==> config.mk <==
export PLATFORM = ihp-sg13g2
export DESIGN_NAME = cache_mem_arbiter_flat
export DESIGN_NICKNAME = d
export VERILOG_FILES = /design/src/rtl/cache_mem_arbiter_pkg.sv /design/src/rtl/cache_mem_arbiter_if.sv /design/src/rtl/cache_mem_arbiter_starve_ctr.sv /design/src/rtl/cache_mem_arbiter.sv /design/src/flat_wrapper.sv
export SDC_FILE = /design/constraint.sdc
export NUM_CORES = 1
export LEC_CHECK = 0
export ABC_AREA = 1
export ABC_CLOCK_PERIOD_IN_PS = 1000
export BUFFER_PORTS_ARGS = -buffer_cell sg13g2_buf_2
export CAP_MARGIN = 20
export CORE_AREA = 18 18 461 464
export CTS_CLUSTER_SIZE = 4
export DETAILED_ROUTE_END_ITERATION = 10
export DIE_AREA = 0 0 479 482
export GPL_TIMING_DRIVEN = 0
export HOLD_SLACK_MARGIN = 0.02
export SKIP_CTS_REPAIR_TIMING = 1
export SLEW_MARGIN = 0
export SYNTH_ARGS = -nofsm -noshare
export SYNTH_HDL_FRONTEND = slang
export SYNTH_SLANG_ARGS = --single-unit
==> constraint.sdc <==
create_clock -name clk -period 1 [get_ports clk]
set_input_delay 0 -clock clk [delete_from_list [all_inputs] [get_ports clk]]
set_output_delay 0 -clock clk [all_outputs]
set_load 0.05 [all_outputs]
==> src/rtl/cache_mem_arbiter_pkg.sv <==
// Shared types and defaults for the icache/dcache backing-memory arbiter.
// Holds the FSM encoding, the default starvation limit and the line-offset helper.
package cache_mem_arbiter_pkg;

  typedef enum logic [1:0] {
    IDLE   = 2'd0,
    BUSY_I = 2'd1,
    BUSY_D = 2'd2
  } mem_arb_state_t;

  localparam int unsigned MEM_ARB_STARVE_LIMIT = 4;

  // Number of byte-offset address bits inside one cacheline.
  function automatic int unsigned line_off_bits(input int unsigned line_w);
    return $clog2(line_w / 8);
  endfunction

endpackage

==> src/rtl/cache_mem_arbiter_if.sv <==
// Cache DFP and memory-port signal bundle; slave is the arbiter's view.
// Master is the caches-plus-memory-adapter side of the same wires.
interface cache_mem_arbiter_if #(
  parameter int unsigned ADDR_W = 32,
  parameter int unsigned LINE_W = 256
);
  logic [ADDR_W-1:0] icache_dfp_addr;
  logic              icache_dfp_read;
  logic [LINE_W-1:0] icache_dfp_rdata;
  logic              icache_dfp_resp;

  logic [ADDR_W-1:0] dcache_dfp_addr;
  logic              dcache_dfp_read;
  logic              dcache_dfp_write;
  logic [LINE_W-1:0] dcache_dfp_wdata;
  logic [LINE_W-1:0] dcache_dfp_rdata;
  logic              dcache_dfp_resp;

  logic [ADDR_W-1:0] mem_addr;
  logic              mem_read;
  logic              mem_write;
  logic [LINE_W-1:0] mem_wdata;
  logic [LINE_W-1:0] mem_rdata;
  logic              mem_resp;

  modport slave (
    input  icache_dfp_addr, icache_dfp_read,
    output icache_dfp_rdata, icache_dfp_resp,
    input  dcache_dfp_addr, dcache_dfp_read, dcache_dfp_write, dcache_dfp_wdata,
    output dcache_dfp_rdata, dcache_dfp_resp,
    output mem_addr, mem_read, mem_write, mem_wdata,
    input  mem_rdata, mem_resp
  );

  modport master (
    output icache_dfp_addr, icache_dfp_read,
    input  icache_dfp_rdata, icache_dfp_resp,
    output dcache_dfp_addr, dcache_dfp_read, dcache_dfp_write, dcache_dfp_wdata,
    input  dcache_dfp_rdata, dcache_dfp_resp,
    input  mem_addr, mem_read, mem_write, mem_wdata,
    output mem_rdata, mem_resp
  );

endinterface

==> src/rtl/cache_mem_arbiter_starve_ctr.sv <==
// Saturating count of dcache grants made while icache waits; clr wins over inc.
// Registered count, at_limit is a compare on the register (no added latency).
module mem_arb_starve_ctr #(
  parameter int unsigned LIMIT = 4,
  localparam int unsigned W = $clog2(LIMIT + 1)
) (
  input  logic clk,
  input  logic rst,
  input  logic inc,
  input  logic clr,
  output logic at_limit
);

  logic [W-1:0] cnt;

  assign at_limit = (cnt == W'(LIMIT));

  always_ff @(posedge clk or negedge rst) begin
    if (!rst) begin
      cnt <= '0;
    end else if (clr) begin
      cnt <= '0;
    end else if (inc && !at_limit) begin
      cnt <= cnt + 1'b1;
    end
  end

endmodule

==> src/rtl/cache_mem_arbiter.sv <==
// Shares one line-wide memory port between icache and dcache; dcache-first, owner held until mem_resp.
// One grant cycle plus one idle cycle per transaction; optional icache starvation guard under MEM_ARB_STARVE_GUARD_EN.
module cache_mem_arbiter
  import cache_mem_arbiter_pkg::*;
#(
  parameter int unsigned ADDR_W       = 32,
  parameter int unsigned LINE_W       = 256,
  parameter int unsigned STARVE_LIMIT = MEM_ARB_STARVE_LIMIT
) (
  input  logic                  clk,
  input  logic                  rst,
  cache_mem_arbiter_if.slave    bus
);

  localparam logic [1:0] S_IDLE   = IDLE;
  localparam logic [1:0] S_BUSY_I = BUSY_I;
  localparam logic [1:0] S_BUSY_D = BUSY_D;

  localparam int unsigned        OFF        = line_off_bits(LINE_W);
  localparam logic [ADDR_W-1:0] ALIGN_MASK = {ADDR_W{1'b1}} << OFF;

  logic [1:0]        state;
  logic [ADDR_W-1:0] mem_addr_q;
  logic              mem_read_q;
  logic              mem_write_q;
  logic [LINE_W-1:0] mem_wdata_q;

  logic idle;
  logic d_req;
  logic i_req;
  logic grant_i;
  logic grant_d;
  logic i_resp;
  logic d_resp;

  assign idle  = (state == S_IDLE);
  assign d_req = bus.dcache_dfp_read | bus.dcache_dfp_write;
  assign i_req = bus.icache_dfp_read;

`ifdef MEM_ARB_STARVE_GUARD_EN
  logic at_limit;

  mem_arb_starve_ctr #(
    .LIMIT (STARVE_LIMIT)
  ) u_starve_ctr (
    .clk      (clk),
    .rst      (rst),
    .inc      (grant_d & i_req),
    .clr      (grant_i),
    .at_limit (at_limit)
  );

  // Once icache has watched STARVE_LIMIT dcache grants go by, it takes the next slot.
  assign grant_i = idle & i_req & (~d_req | at_limit);
`else
  assign grant_i = idle & i_req & ~d_req;
`endif
  assign grant_d = idle & d_req & ~grant_i;

  always_ff @(posedge clk or negedge rst) begin
    if (!rst) begin
      state       <= S_IDLE;
      mem_addr_q  <= '0;
      mem_read_q  <= 1'b0;
      mem_write_q <= 1'b0;
      mem_wdata_q <= '0;
    end else begin
      case (state)
        S_IDLE: begin
          if (grant_d) begin
            // A simultaneous read+write from dcache is a writeback.
            state       <= S_BUSY_D;
            mem_addr_q  <= bus.dcache_dfp_addr & ALIGN_MASK;
            mem_write_q <= bus.dcache_dfp_write;
            mem_read_q  <= ~bus.dcache_dfp_write;
            mem_wdata_q <= bus.dcache_dfp_write ? bus.dcache_dfp_wdata : '0;
          end else if (grant_i) begin
            state       <= S_BUSY_I;
            mem_addr_q  <= bus.icache_dfp_addr & ALIGN_MASK;
            mem_write_q <= 1'b0;
            mem_read_q  <= 1'b1;
            mem_wdata_q <= '0;
          end
        end
        S_BUSY_I, S_BUSY_D: begin
          if (bus.mem_resp) begin
            state       <= S_IDLE;
            mem_read_q  <= 1'b0;
            mem_write_q <= 1'b0;
          end
        end
        default: state <= S_IDLE;
      endcase
    end
  end

  assign i_resp = (state == S_BUSY_I) & bus.mem_resp;
  assign d_resp = (state == S_BUSY_D) & bus.mem_resp;

  assign bus.mem_addr  = mem_addr_q;
  assign bus.mem_read  = mem_read_q;
  assign bus.mem_write = mem_write_q;
  assign bus.mem_wdata = mem_wdata_q;

  assign bus.icache_dfp_resp  = i_resp;
  assign bus.icache_dfp_rdata = (i_resp & mem_read_q) ? bus.mem_rdata : '0;
  assign bus.dcache_dfp_resp  = d_resp;
  assign bus.dcache_dfp_rdata = (d_resp & mem_read_q) ? bus.mem_rdata : '0;

endmodule

==> src/flat_wrapper.sv <==
// flat-port wrapper written by rule: the top's interface ports become plain ports
module cache_mem_arbiter_flat import cache_mem_arbiter_pkg::*;
#(
  parameter int unsigned ADDR_W       = 32,
  parameter int unsigned LINE_W       = 256,
  parameter int unsigned STARVE_LIMIT = MEM_ARB_STARVE_LIMIT
)
  (clk, rst, bus_icache_dfp_addr, bus_icache_dfp_read, bus_icache_dfp_rdata, bus_icache_dfp_resp, bus_dcache_dfp_addr, bus_dcache_dfp_read, bus_dcache_dfp_write, bus_dcache_dfp_wdata, bus_dcache_dfp_rdata, bus_dcache_dfp_resp, bus_mem_addr, bus_mem_read, bus_mem_write, bus_mem_wdata, bus_mem_rdata, bus_mem_resp);
  cache_mem_arbiter_if #(.ADDR_W(ADDR_W), .LINE_W(LINE_W)) bus_i ();
  input  logic clk;
  input  logic rst;
  input wire logic [$bits(bus_i.icache_dfp_addr)-1:0] bus_icache_dfp_addr;
  input wire logic [$bits(bus_i.icache_dfp_read)-1:0] bus_icache_dfp_read;
  output wire logic [$bits(bus_i.icache_dfp_rdata)-1:0] bus_icache_dfp_rdata;
  output wire logic [$bits(bus_i.icache_dfp_resp)-1:0] bus_icache_dfp_resp;
  input wire logic [$bits(bus_i.dcache_dfp_addr)-1:0] bus_dcache_dfp_addr;
  input wire logic [$bits(bus_i.dcache_dfp_read)-1:0] bus_dcache_dfp_read;
  input wire logic [$bits(bus_i.dcache_dfp_write)-1:0] bus_dcache_dfp_write;
  input wire logic [$bits(bus_i.dcache_dfp_wdata)-1:0] bus_dcache_dfp_wdata;
  output wire logic [$bits(bus_i.dcache_dfp_rdata)-1:0] bus_dcache_dfp_rdata;
  output wire logic [$bits(bus_i.dcache_dfp_resp)-1:0] bus_dcache_dfp_resp;
  output wire logic [$bits(bus_i.mem_addr)-1:0] bus_mem_addr;
  output wire logic [$bits(bus_i.mem_read)-1:0] bus_mem_read;
  output wire logic [$bits(bus_i.mem_write)-1:0] bus_mem_write;
  output wire logic [$bits(bus_i.mem_wdata)-1:0] bus_mem_wdata;
  input wire logic [$bits(bus_i.mem_rdata)-1:0] bus_mem_rdata;
  input wire logic [$bits(bus_i.mem_resp)-1:0] bus_mem_resp;
  assign bus_i.icache_dfp_addr = bus_icache_dfp_addr;
  assign bus_i.icache_dfp_read = bus_icache_dfp_read;
  assign bus_icache_dfp_rdata = bus_i.icache_dfp_rdata;
  assign bus_icache_dfp_resp = bus_i.icache_dfp_resp;
  assign bus_i.dcache_dfp_addr = bus_dcache_dfp_addr;
  assign bus_i.dcache_dfp_read = bus_dcache_dfp_read;
  assign bus_i.dcache_dfp_write = bus_dcache_dfp_write;
  assign bus_i.dcache_dfp_wdata = bus_dcache_dfp_wdata;
  assign bus_dcache_dfp_rdata = bus_i.dcache_dfp_rdata;
  assign bus_dcache_dfp_resp = bus_i.dcache_dfp_resp;
  assign bus_mem_addr = bus_i.mem_addr;
  assign bus_mem_read = bus_i.mem_read;
  assign bus_mem_write = bus_i.mem_write;
  assign bus_mem_wdata = bus_i.mem_wdata;
  assign bus_i.mem_rdata = bus_mem_rdata;
  assign bus_i.mem_resp = bus_mem_resp;
  cache_mem_arbiter #(.ADDR_W(ADDR_W), .LINE_W(LINE_W), .STARVE_LIMIT(STARVE_LIMIT)) u_core (.clk(clk), .rst(rst), .bus(bus_i));
endmodule
==> results of run 1 <==
metrics by stage:
step | area [um2] | total power [uW] | setup TNS [ps] | hold WS (ps) | util [%]
finish | 62600 | 82290 | -364560 | 54.59 | 31.98
global route | 62570 | 84900 | -503650 | -10.11 | 31.97
CTS | 48070 | 76810 | -625550 | -274.6 | 24.56
detailed placement | 43650 | 57180 | -533330 | 175.5 | 22.30
global placement | 42400 | 56110 | -818540 | 176.9 | 21.66
floorplan | 29970 | 43380 | -26280 | 97.01 | -
state kept, by name, summed over array words and instances (netlist names):
| signal | cells |
|---|---|
| u_core.bus.mem_addr | 27 |
| u_core.bus.mem_read | 1 |
| u_core.bus.mem_wdata | 256 |
| u_core.bus.mem_write | 1 |
| u_core.state | 2 |
final timing paths:
check / cells past startpoint / startpoint / slack [ps] / to
max: 11 / u_core.state[1] / -610 / bus_icache_dfp_rdata[227]
min: 5 / bus_dcache_dfp_write / 50 / u_core.bus.mem_wdata[215]
max reg2reg: 10 / u_core.state[0] / -550 / u_core.bus.mem_wdata[211]
min reg2reg: 2 / u_core.bus.mem_wdata[200] / 290 / u_core.bus.mem_wdata[200]
max in group asynchronous: 6 / rst / -510 / u_core.bus.mem_wdata[154]
min in group asynchronous: 3 / rst / 510 / u_core.state[0]
area by class of cell:
| cell class | instances | share of cell area [%] |
|---|---|---|
| sequential | 287 | 22.47 |
| inverter | 547 | 4.780 |
| tie | 5 | 0.05797 |
| clock inverter | 1 | 0.008695 |
| buffer | 133 | 5.577 |
| multi-input combinational | 1186 | 17.17 |
| clock buffer | 99 | 7.052 |
| antenna | 19 | 0.1652 |
| timing repair buffer | 1945 | 42.72 |
cell usage in the layout, fill, tap and decap left out:
master / n
buf_2: 1079
inv_1: 544
nor2_2: 413
buf_8: 365
nand2_1: 322
dlygate4sd3_1: 313
dfrbpq_1: 285
o21ai_1: 256
buf_16: 199
buf_1: 151
nor2_1: 102
buf_4: 70
nand3_1: 61
nand2b_1: 27
antennanp: 19
tielo: 5
nand2_2: 3
inv_4: 2
inv_2: 2
dfrbpq_2: 2
xor2_1: 1
a21oi_1: 1
critical path, stage by stage, from the launching register on:
cell and delay, ps:
dfrbpq_2 210, inv_4 40, nand3_1 90, inv_2 60
nand2_2 60, buf_8 100, buf_4 90, buf_4 110
buf_4 90, buf_2 130, nor2_1 110, buf_2 180
power groups by stage:
| stage | logic (uW) | registers, uW | clock network, uW |
|---|---|---|---|
| after floorplan | 8960 | 34400 | 0 |
| after global placement | 30500 | 25600 | 0 |
| after detailed placement | 31600 | 25600 | 0 |
| after CTS | 31700 | 25500 | 19600 |
| after global routing | 38700 | 26100 | 20200 |
| final | 37000 | 25700 | 19600 |
layer usage:
layer,track usage [%],vias up
Metal4,1.752,156
Metal1,-,10590
Metal3,18.28,1586
Metal5,0.6710,-
Metal2,25.90,12160
logic make-up (layout without fill, tap and decap cells):
kind of cell	count (synthesis)	in the layout	share of synthesized area, %
AND/OR/NAND/NOR	928	928	23.89
AO/OA/AOI/OAI	257	257	8.072
buffers and inverters	683	2725	19.28
XOR/XNOR	1	1	0.05025
flip-flops	287	287	48.67
other	1	24	0.02513
==> metrics, run 1 <==
result of the run complete, but fails checks; failing checks max-fanout violations, negative setup slack; HPWL Detailed 195.0 mm; switch share 39.07%; hold crit path type in -> reg; Max clock buf depth 3; Post-Synthesis Cells 2157; Vias 24500; GRT Total Usage 11.45%; Port Buffers 1370; Die Height 482 um; Routed Antenna Nets 0; Final Net Count 4776; RSZ-0062 raised after global routing yes; wire length on Metal2 111.1 mm; Place WS -980.8 ps; final worst setup slack -608.8 ps; drt total wl 232.5 mm; P_int 50130 uW; Post-route DRC 0; Fin. Hold Viols 0; Fmax achieved 0.6216 GHz; synth warn 1; Core Region 195700 um2; DR top layer Metal5; grt ovf 0; dominant cell type by area after synthesis dfrbpq_1; Std-Cell Rows 117; clock skew 8.864 ps; Tapcells 0; Leakage 9.126 uW; Clock Latency Late Sink 340 ps; CP Data Arrival Time 1610 ps; Tcrit/Tclk final 160.9%; ranking of synthesized cells by area dfrbpq_1 49%, nor2_1 13%, inv_1 10%, nand2_1 8.1%, o21ai_1 8.0%; Metal4 Wirelength 18.98 mm; initial antenna violation count 43; die area 230900 um2; clock tree root driver cell buf_16; 1st-iter DRT viols 2310; max-slew violation count 0; placed cells 3703; top_reg_cell synth dfrbpq_1; clock power share 23.8%; First-pass DRT Iterations 5; min Tclk post-route 1609 ps; cts bufs inserted 89; logic gate share of total power 45.0%; clock sinks 287; largest net degree at the start of global routing 17; clock-pin slew on the worst setup and hold paths 20 ps; share of the synthesized area in the top cell type 48.67%; TritonCTS clock tree done; Power Density 1315 nW/um2; Syn Area/Cell 13.39 um2; WP data required 1000 ps; most common cell in the netlist inv_1; placer congestion estimate 0.7386; synth cell count leaders 545 x inv_1, 514 x nor2_1, 324 x nand2_1; Psw 32150 uW; Rel. slew slack 79.13%; Sequential Power Share 31.2%; starting density of the core 14.76%; Seq. cell area 14060 um2; nature of the critical path endpoint output pin; vias in the first global route 21320; share of cells above drive strength 1 50.80%; startpoint types register; Unique masters post-synth 18; Fillers 12480; final setup vio count 952; area grow syn2layout 116.7%; flops & latches, synth 287; first-pass GRT wire length 261.1 mm; Max-Cap Viols 0; WS Path Type reg -> out; H-tree depth 4; Slew @ Worst Pin 523.2 ps; Non-Filler Instances 4222; DR WL/cell 55.07 um; crit path max fanout 8; Metal3 WL 99.72 mm; multi-input logic area 10750 um2; Via density 5.802; max-fanout violation count 1; # IOs 1386; Seq/Total Area, Yosys 48.67%; Die Span X 479 um; Post-Syn Area 28890 um2; VDD IR max 33670 uV
Note: power is estimated with default switching activity, not from simulation.
==> inputs of run 2 (changes only) <==
--- a/config.mk
+++ b/config.mk
@@ -15,6 +15,7 @@
 export DIE_AREA = 0 0 479 482
 export GPL_TIMING_DRIVEN = 0
 export HOLD_SLACK_MARGIN = 0.02
+export REMOVE_ABC_BUFFERS = 1
 export SKIP_CTS_REPAIR_TIMING = 1
 export SLEW_MARGIN = 0
 export SYNTH_ARGS = -nofsm -noshare
==> run 2 against run 1 <==
The run still ends with max-fanout violations, negative setup slack unresolved. Die area did not move. Utilization fell by 2.6 points. Global-route usage rose by 0.23 points. Sequential power barely moved. Design area fell by 8.3%. Routed wire length fell by 1.1%. Register-to-register slack got worse by 40 ps. Flip-flop and latch count did not move.
==> metrics, run 2 (synthesized netlist as in run 1, its figures left out) <==
first-pass GRT wire length 263.6 mm; drt total wl 230.0 mm; share of cells above drive strength 1 44.74%; Via density 5.733; 1st-iter DRT viols 2562; Final Net Count 4670; initial antenna violation count 53; largest net degree at the start of global routing 17; Vias 23570; failing checks max-fanout violations, negative setup slack; Port Buffers 1370; grt ovf 0; starting density of the core 14.76%; RSZ-0062 raised after global routing yes; Clock Latency Late Sink 340 ps; max-slew violation count 0; Non-Filler Instances 4112; WP data required 1000 ps; Power Density 1391 nW/um2; # IOs 1386; Max-Cap Viols 0; startpoint types register; Slew @ Worst Pin 378.3 ps; HPWL Detailed 197.7 mm; hold crit path type in -> reg; clock tree root driver cell buf_16; Die Span X 479 um; commonest cells after routing, fill and taps aside 1156 x buf_2, 546 x inv_1, 344 x nor2_1, 320 x nand2_1, 308 x dlygate4sd3_1; CP Data Arrival Time 1600 ps; setup_tns -363800 ps; final setup vio count 908; Tcrit/Tclk final 160.1%; Fillers 13040; multi-input logic area 9879 um2; GRT Total Usage 11.67%; clock sinks 287; Hold Slack 42.64 ps; Post-route DRC 0; final worst setup slack -600.6 ps; VDD IR max 19440 uV; WS Path Type reg -> out; DR WL/cell 55.94 um; placer congestion estimate 0.8893; Seq. cell area 14060 um2; max reg flops 256; area grow syn2layout 98.79%; cts bufs inserted 89; min Tclk post-route 1601 ps; H-tree depth 4; Fmax achieved 0.6248 GHz; die area 230900 um2; clock skew 24.84 ps; placed cells 3651; Leakage 9.263 uW; Routed Antenna Nets 0; Rel. slew slack 84.91%; max-fanout violation count 1; crit path max fanout 8; result of the run complete, but fails checks; Std-Cell Rows 117; clock-pin slew on the worst setup and hold paths 20 ps; Fin. Hold Viols 0; vias in the first global route 20550; Max clock buf depth 3; nature of the critical path endpoint output pin; Tapcells 0; TritonCTS clock tree done; First-pass DRT Iterations 5; Core Region 195700 um2; most common cell after layout, fill and taps aside buf_2; Die Height 482 um
-- run 2: cell types whose count changed in the layout (fill, tap and decap cells not counted), sizes merged --
cell / previous run / this run
antennanp: 19 / 17
buf: 1864 / 1761
dlygate4sd3: 313 / 308
-- run 2: report_power, final --
group	total (uW)	internal (uW)	switching, uW
logic	34900	11400	23500
registers	25500	23500	2010
clock network	19400	14000	5360
-- run 2: cell type report --
class | instances | share of cell area (%)
Multi-Input combinational cell | 1186 | 17.20
Antenna cell | 17 | 0.1611
Clock inverter | 1 | 0.009479
Inverter | 547 | 5.198
Clock buffer | 97 | 7.662
Tie cell | 5 | 0.06320
Sequential cell | 287 | 24.49
Timing Repair Buffer | 1972 | 45.21
-- run 2: metrics by stage --
step	setup slack, ps	power, uW	util, %	instance area, um2
floorplan	-3893	32740	-	26330
global placement	-7566	33520	19.80	38750
detailed placement	-1982	54580	20.75	40610
CTS	-1968	74050	23.00	45020
global route	-701.4	82800	29.33	57410
finish	-600.6	79860	29.34	57420
-- run 2: worst paths after layout --
| path | startpoint | endpoint | slack, ps | cells past startpoint |
|---|---|---|---|---|
| hold / removal | bus_dcache_dfp_addr[25] | u_core.bus.mem_addr[25] | 40 | 5 |
| hold reg to reg | u_core.bus.mem_wdata[28] | u_core.bus.mem_wdata[28] | 280 | 2 |
| min in group asynchronous | rst | u_core.bus.mem_wdata[195] | 380 | 3 |
| setup / recovery | u_core.state[1] | bus_icache_dfp_rdata[249] | -600 | 10 |
| max in group asynchronous | rst | u_core.bus.mem_wdata[91] | -460 | 7 |
| setup reg to reg | u_core.state[0] | u_core.bus.mem_wdata[87] | -590 | 13 |
-- run 2: layer usage --
metal / up-vias / track usage (%) / wire length [um]
Metal5: - / 0 / 990
Metal4: 124 / 3.767 / 25120
Metal3: 1505 / 16.14 / 86360
Metal2: 11540 / 28.42 / 117600
Metal1: 10410 / - / -
-- run 2: critical path, stage by stage (launching register included) --
cell,delay (ps)
dfrbpq_2,200
inv_2,50
nand3_1,90
inv_1,70
nand2_2,130
buf_8,130
buf_4,100
buf_4,100
buf_2,120
nor2_1,130
buf_4,180
==> inputs of run 3 (changes only) <==
==> constraint.sdc (replaced) <==
create_clock -name clk -period 1 [get_ports clk]
set_input_delay 0.05 -clock clk [delete_from_list [all_inputs] [get_ports clk]]
set_output_delay 0.05 -clock clk [all_outputs]
set_load 0.05 [all_outputs]
==> run 3 against run 2 <==
The flow still finishes with violations (max-fanout violations, negative setup slack). Count of clock-buffer cells in the layout unchanged. Critical path depth unchanged. Critical endpoint unchanged. Cell count shrank 0.27%. Hold slack lost 10 ps.
==> metrics, run 3 (synthesized netlist as in run 1, its figures left out) <==
cts bufs inserted 89; first-pass GRT wire length 263.6 mm; Final Net Count 4658; Die Span X 479 um; clock sinks 287; GRT Total Usage 11.67%; First-pass DRT Iterations 5; WP data required 950 ps; Std-Cell Rows 117; die area 230900 um2; starting density of the core 14.76%; max-fanout violation count 1; Post-route DRC 0; Slowest cell on crit path dfrbpq_2; Buf+Inv Stages, Crit Path 7; clock skew 25.80 ps; setup_tns -399810 ps; Hold Slack 32.24 ps; min Tclk post-route 1645 ps; vias in the first global route 20550; largest net degree at the start of global routing 17; crit path max fanout 8; TritonCTS clock tree done; CP Cell Sequence inv_2 -> nand3_1 -> inv_1 -> nand2_2 -> buf_8 -> buf_4 -> buf_4 -> buf_2 -> nor2_1 -> buf_4; result of the run complete, but fails checks; nature of the critical path endpoint output pin; Max-Cap Viols 0; most common cell after layout, fill and taps aside buf_2; DR WL/cell 56.19 um; Place WS -1982 ps; grt ovf 0; Tcrit/Tclk final 164.5%; placer congestion estimate 0.8893; area grow syn2layout 96.93%; Tapcells 0; commonest cells after routing, fill and taps aside 1161 x buf_2, 546 x inv_1, 343 x nor2_1, 319 x nand2_1, 298 x dlygate4sd3_1; Port Buffers 1370; Clock Latency Late Sink 340 ps; max incr delay on CP 200 ps; Slew @ Worst Pin 373.0 ps; Vias 23430; cell family with most CP delay buffers and inverters; max reg flops 256; drt total wl 230.4 mm; HPWL Detailed 197.7 mm; CP Data Arrival Time 1600 ps; WS Path Type reg -> out; Core Region 195700 um2; Via density 5.714; RSZ-0062 raised after global routing yes; initial antenna violation count 52; startpoint types register; # IOs 1386; Die Height 482 um; clock tree root driver cell buf_16; Max clock buf depth 3; H-tree depth 4; Fmax achieved 0.6079 GHz; Total Power 79300 uW; Rel. slew slack 85.12%; hold crit path type in -> reg; failing checks max-fanout violations, negative setup slack; 1st-iter DRT viols 2640; Power Density 1394 nW/um2; most frequent CP cell buf_4; clock-pin slew on the worst setup and hold paths 20 ps; final worst setup slack -645.0 ps; Fillers 13070; Routed Antenna Nets 0; final setup vio count 949; Fin. Hold Viols 0; share of cells above drive strength 1 44.67%; VDD IR max 29550 uV; Leakage 9.282 uW; max-slew violation count 0
## run 3: changes by cell type in the layout (fill, tap and decap cells not counted), sizes merged
cell,delta
antennanp,+1
dlygate4sd3,-10
buf,-2
## run 3: stage by stage
| step | utilization [%] | std cells | instance area, um2 |
|---|---|---|---|
| after floorplan | - | 2025 | 26330 |
| after global placement | 19.80 | 3395 | 38750 |
| after detailed placement | 20.75 | 3651 | 40610 |
| after CTS | 23.00 | 3749 | 45020 |
| after global routing | 29.05 | 4097 | 56860 |
| final | 29.06 | 4101 | 56880 |
## run 3: report_power, final
| part | switching (uW) | total [uW] | internal [uW] |
|---|---|---|---|
| logic | 23500 | 34400 | 10900 |
| registers | 2010 | 25500 | 23500 |
| clock network | 5350 | 19400 | 14000 |
## run 3: layout make-up
class | instances | area (um2) | share of cell area (%)
Inverter | 547 | 2985 | 5.247
Multi-Input combinational cell | 1186 | 9887 | 17.38
Clock inverter | 1 | 5.443 | 0.009569
Clock buffer | 97 | 4400 | 7.735
Sequential cell | 287 | 14060 | 24.72
Antenna cell | 18 | 97.98 | 0.1722
Tie cell | 5 | 36.29 | 0.06379
Timing Repair Buffer | 1960 | 25410 | 44.67
## run 3: worst min-delay path, stage by stage
cell and delay (ps):
buf_2 50, inv_1 30, nand3_1 40, nand3_1 70, nand2_1 40
## run 3: path summary, 6_finish.rpt
path / from / endpoint / slack [ps] / cells after the start
max in group asynchronous: rst / u_core.bus.mem_wdata[91] / -520 / 7
hold reg to reg: u_core.bus.mem_wdata[28] / u_core.bus.mem_wdata[28] / 280 / 2
min in group asynchronous: rst / u_core.bus.mem_wdata[195] / 450 / 3
setup / recovery: u_core.state[1] / bus_icache_dfp_rdata[249] / -650 / 10
hold / removal: bus_dcache_dfp_addr[13] / u_core.bus.mem_addr[13] / 30 / 5
setup reg to reg: u_core.state[0] / u_core.bus.mem_wdata[87] / -590 / 13
## run 3: layer usage
layer   global-route usage (%)  vias up  routed length [um]
Metal2                   28.42    11430              117700
Metal4                   3.767      113               25560
Metal5                       0        -                 644
Metal3                   16.14     1525               86480
Metal1                       -    10370                   -
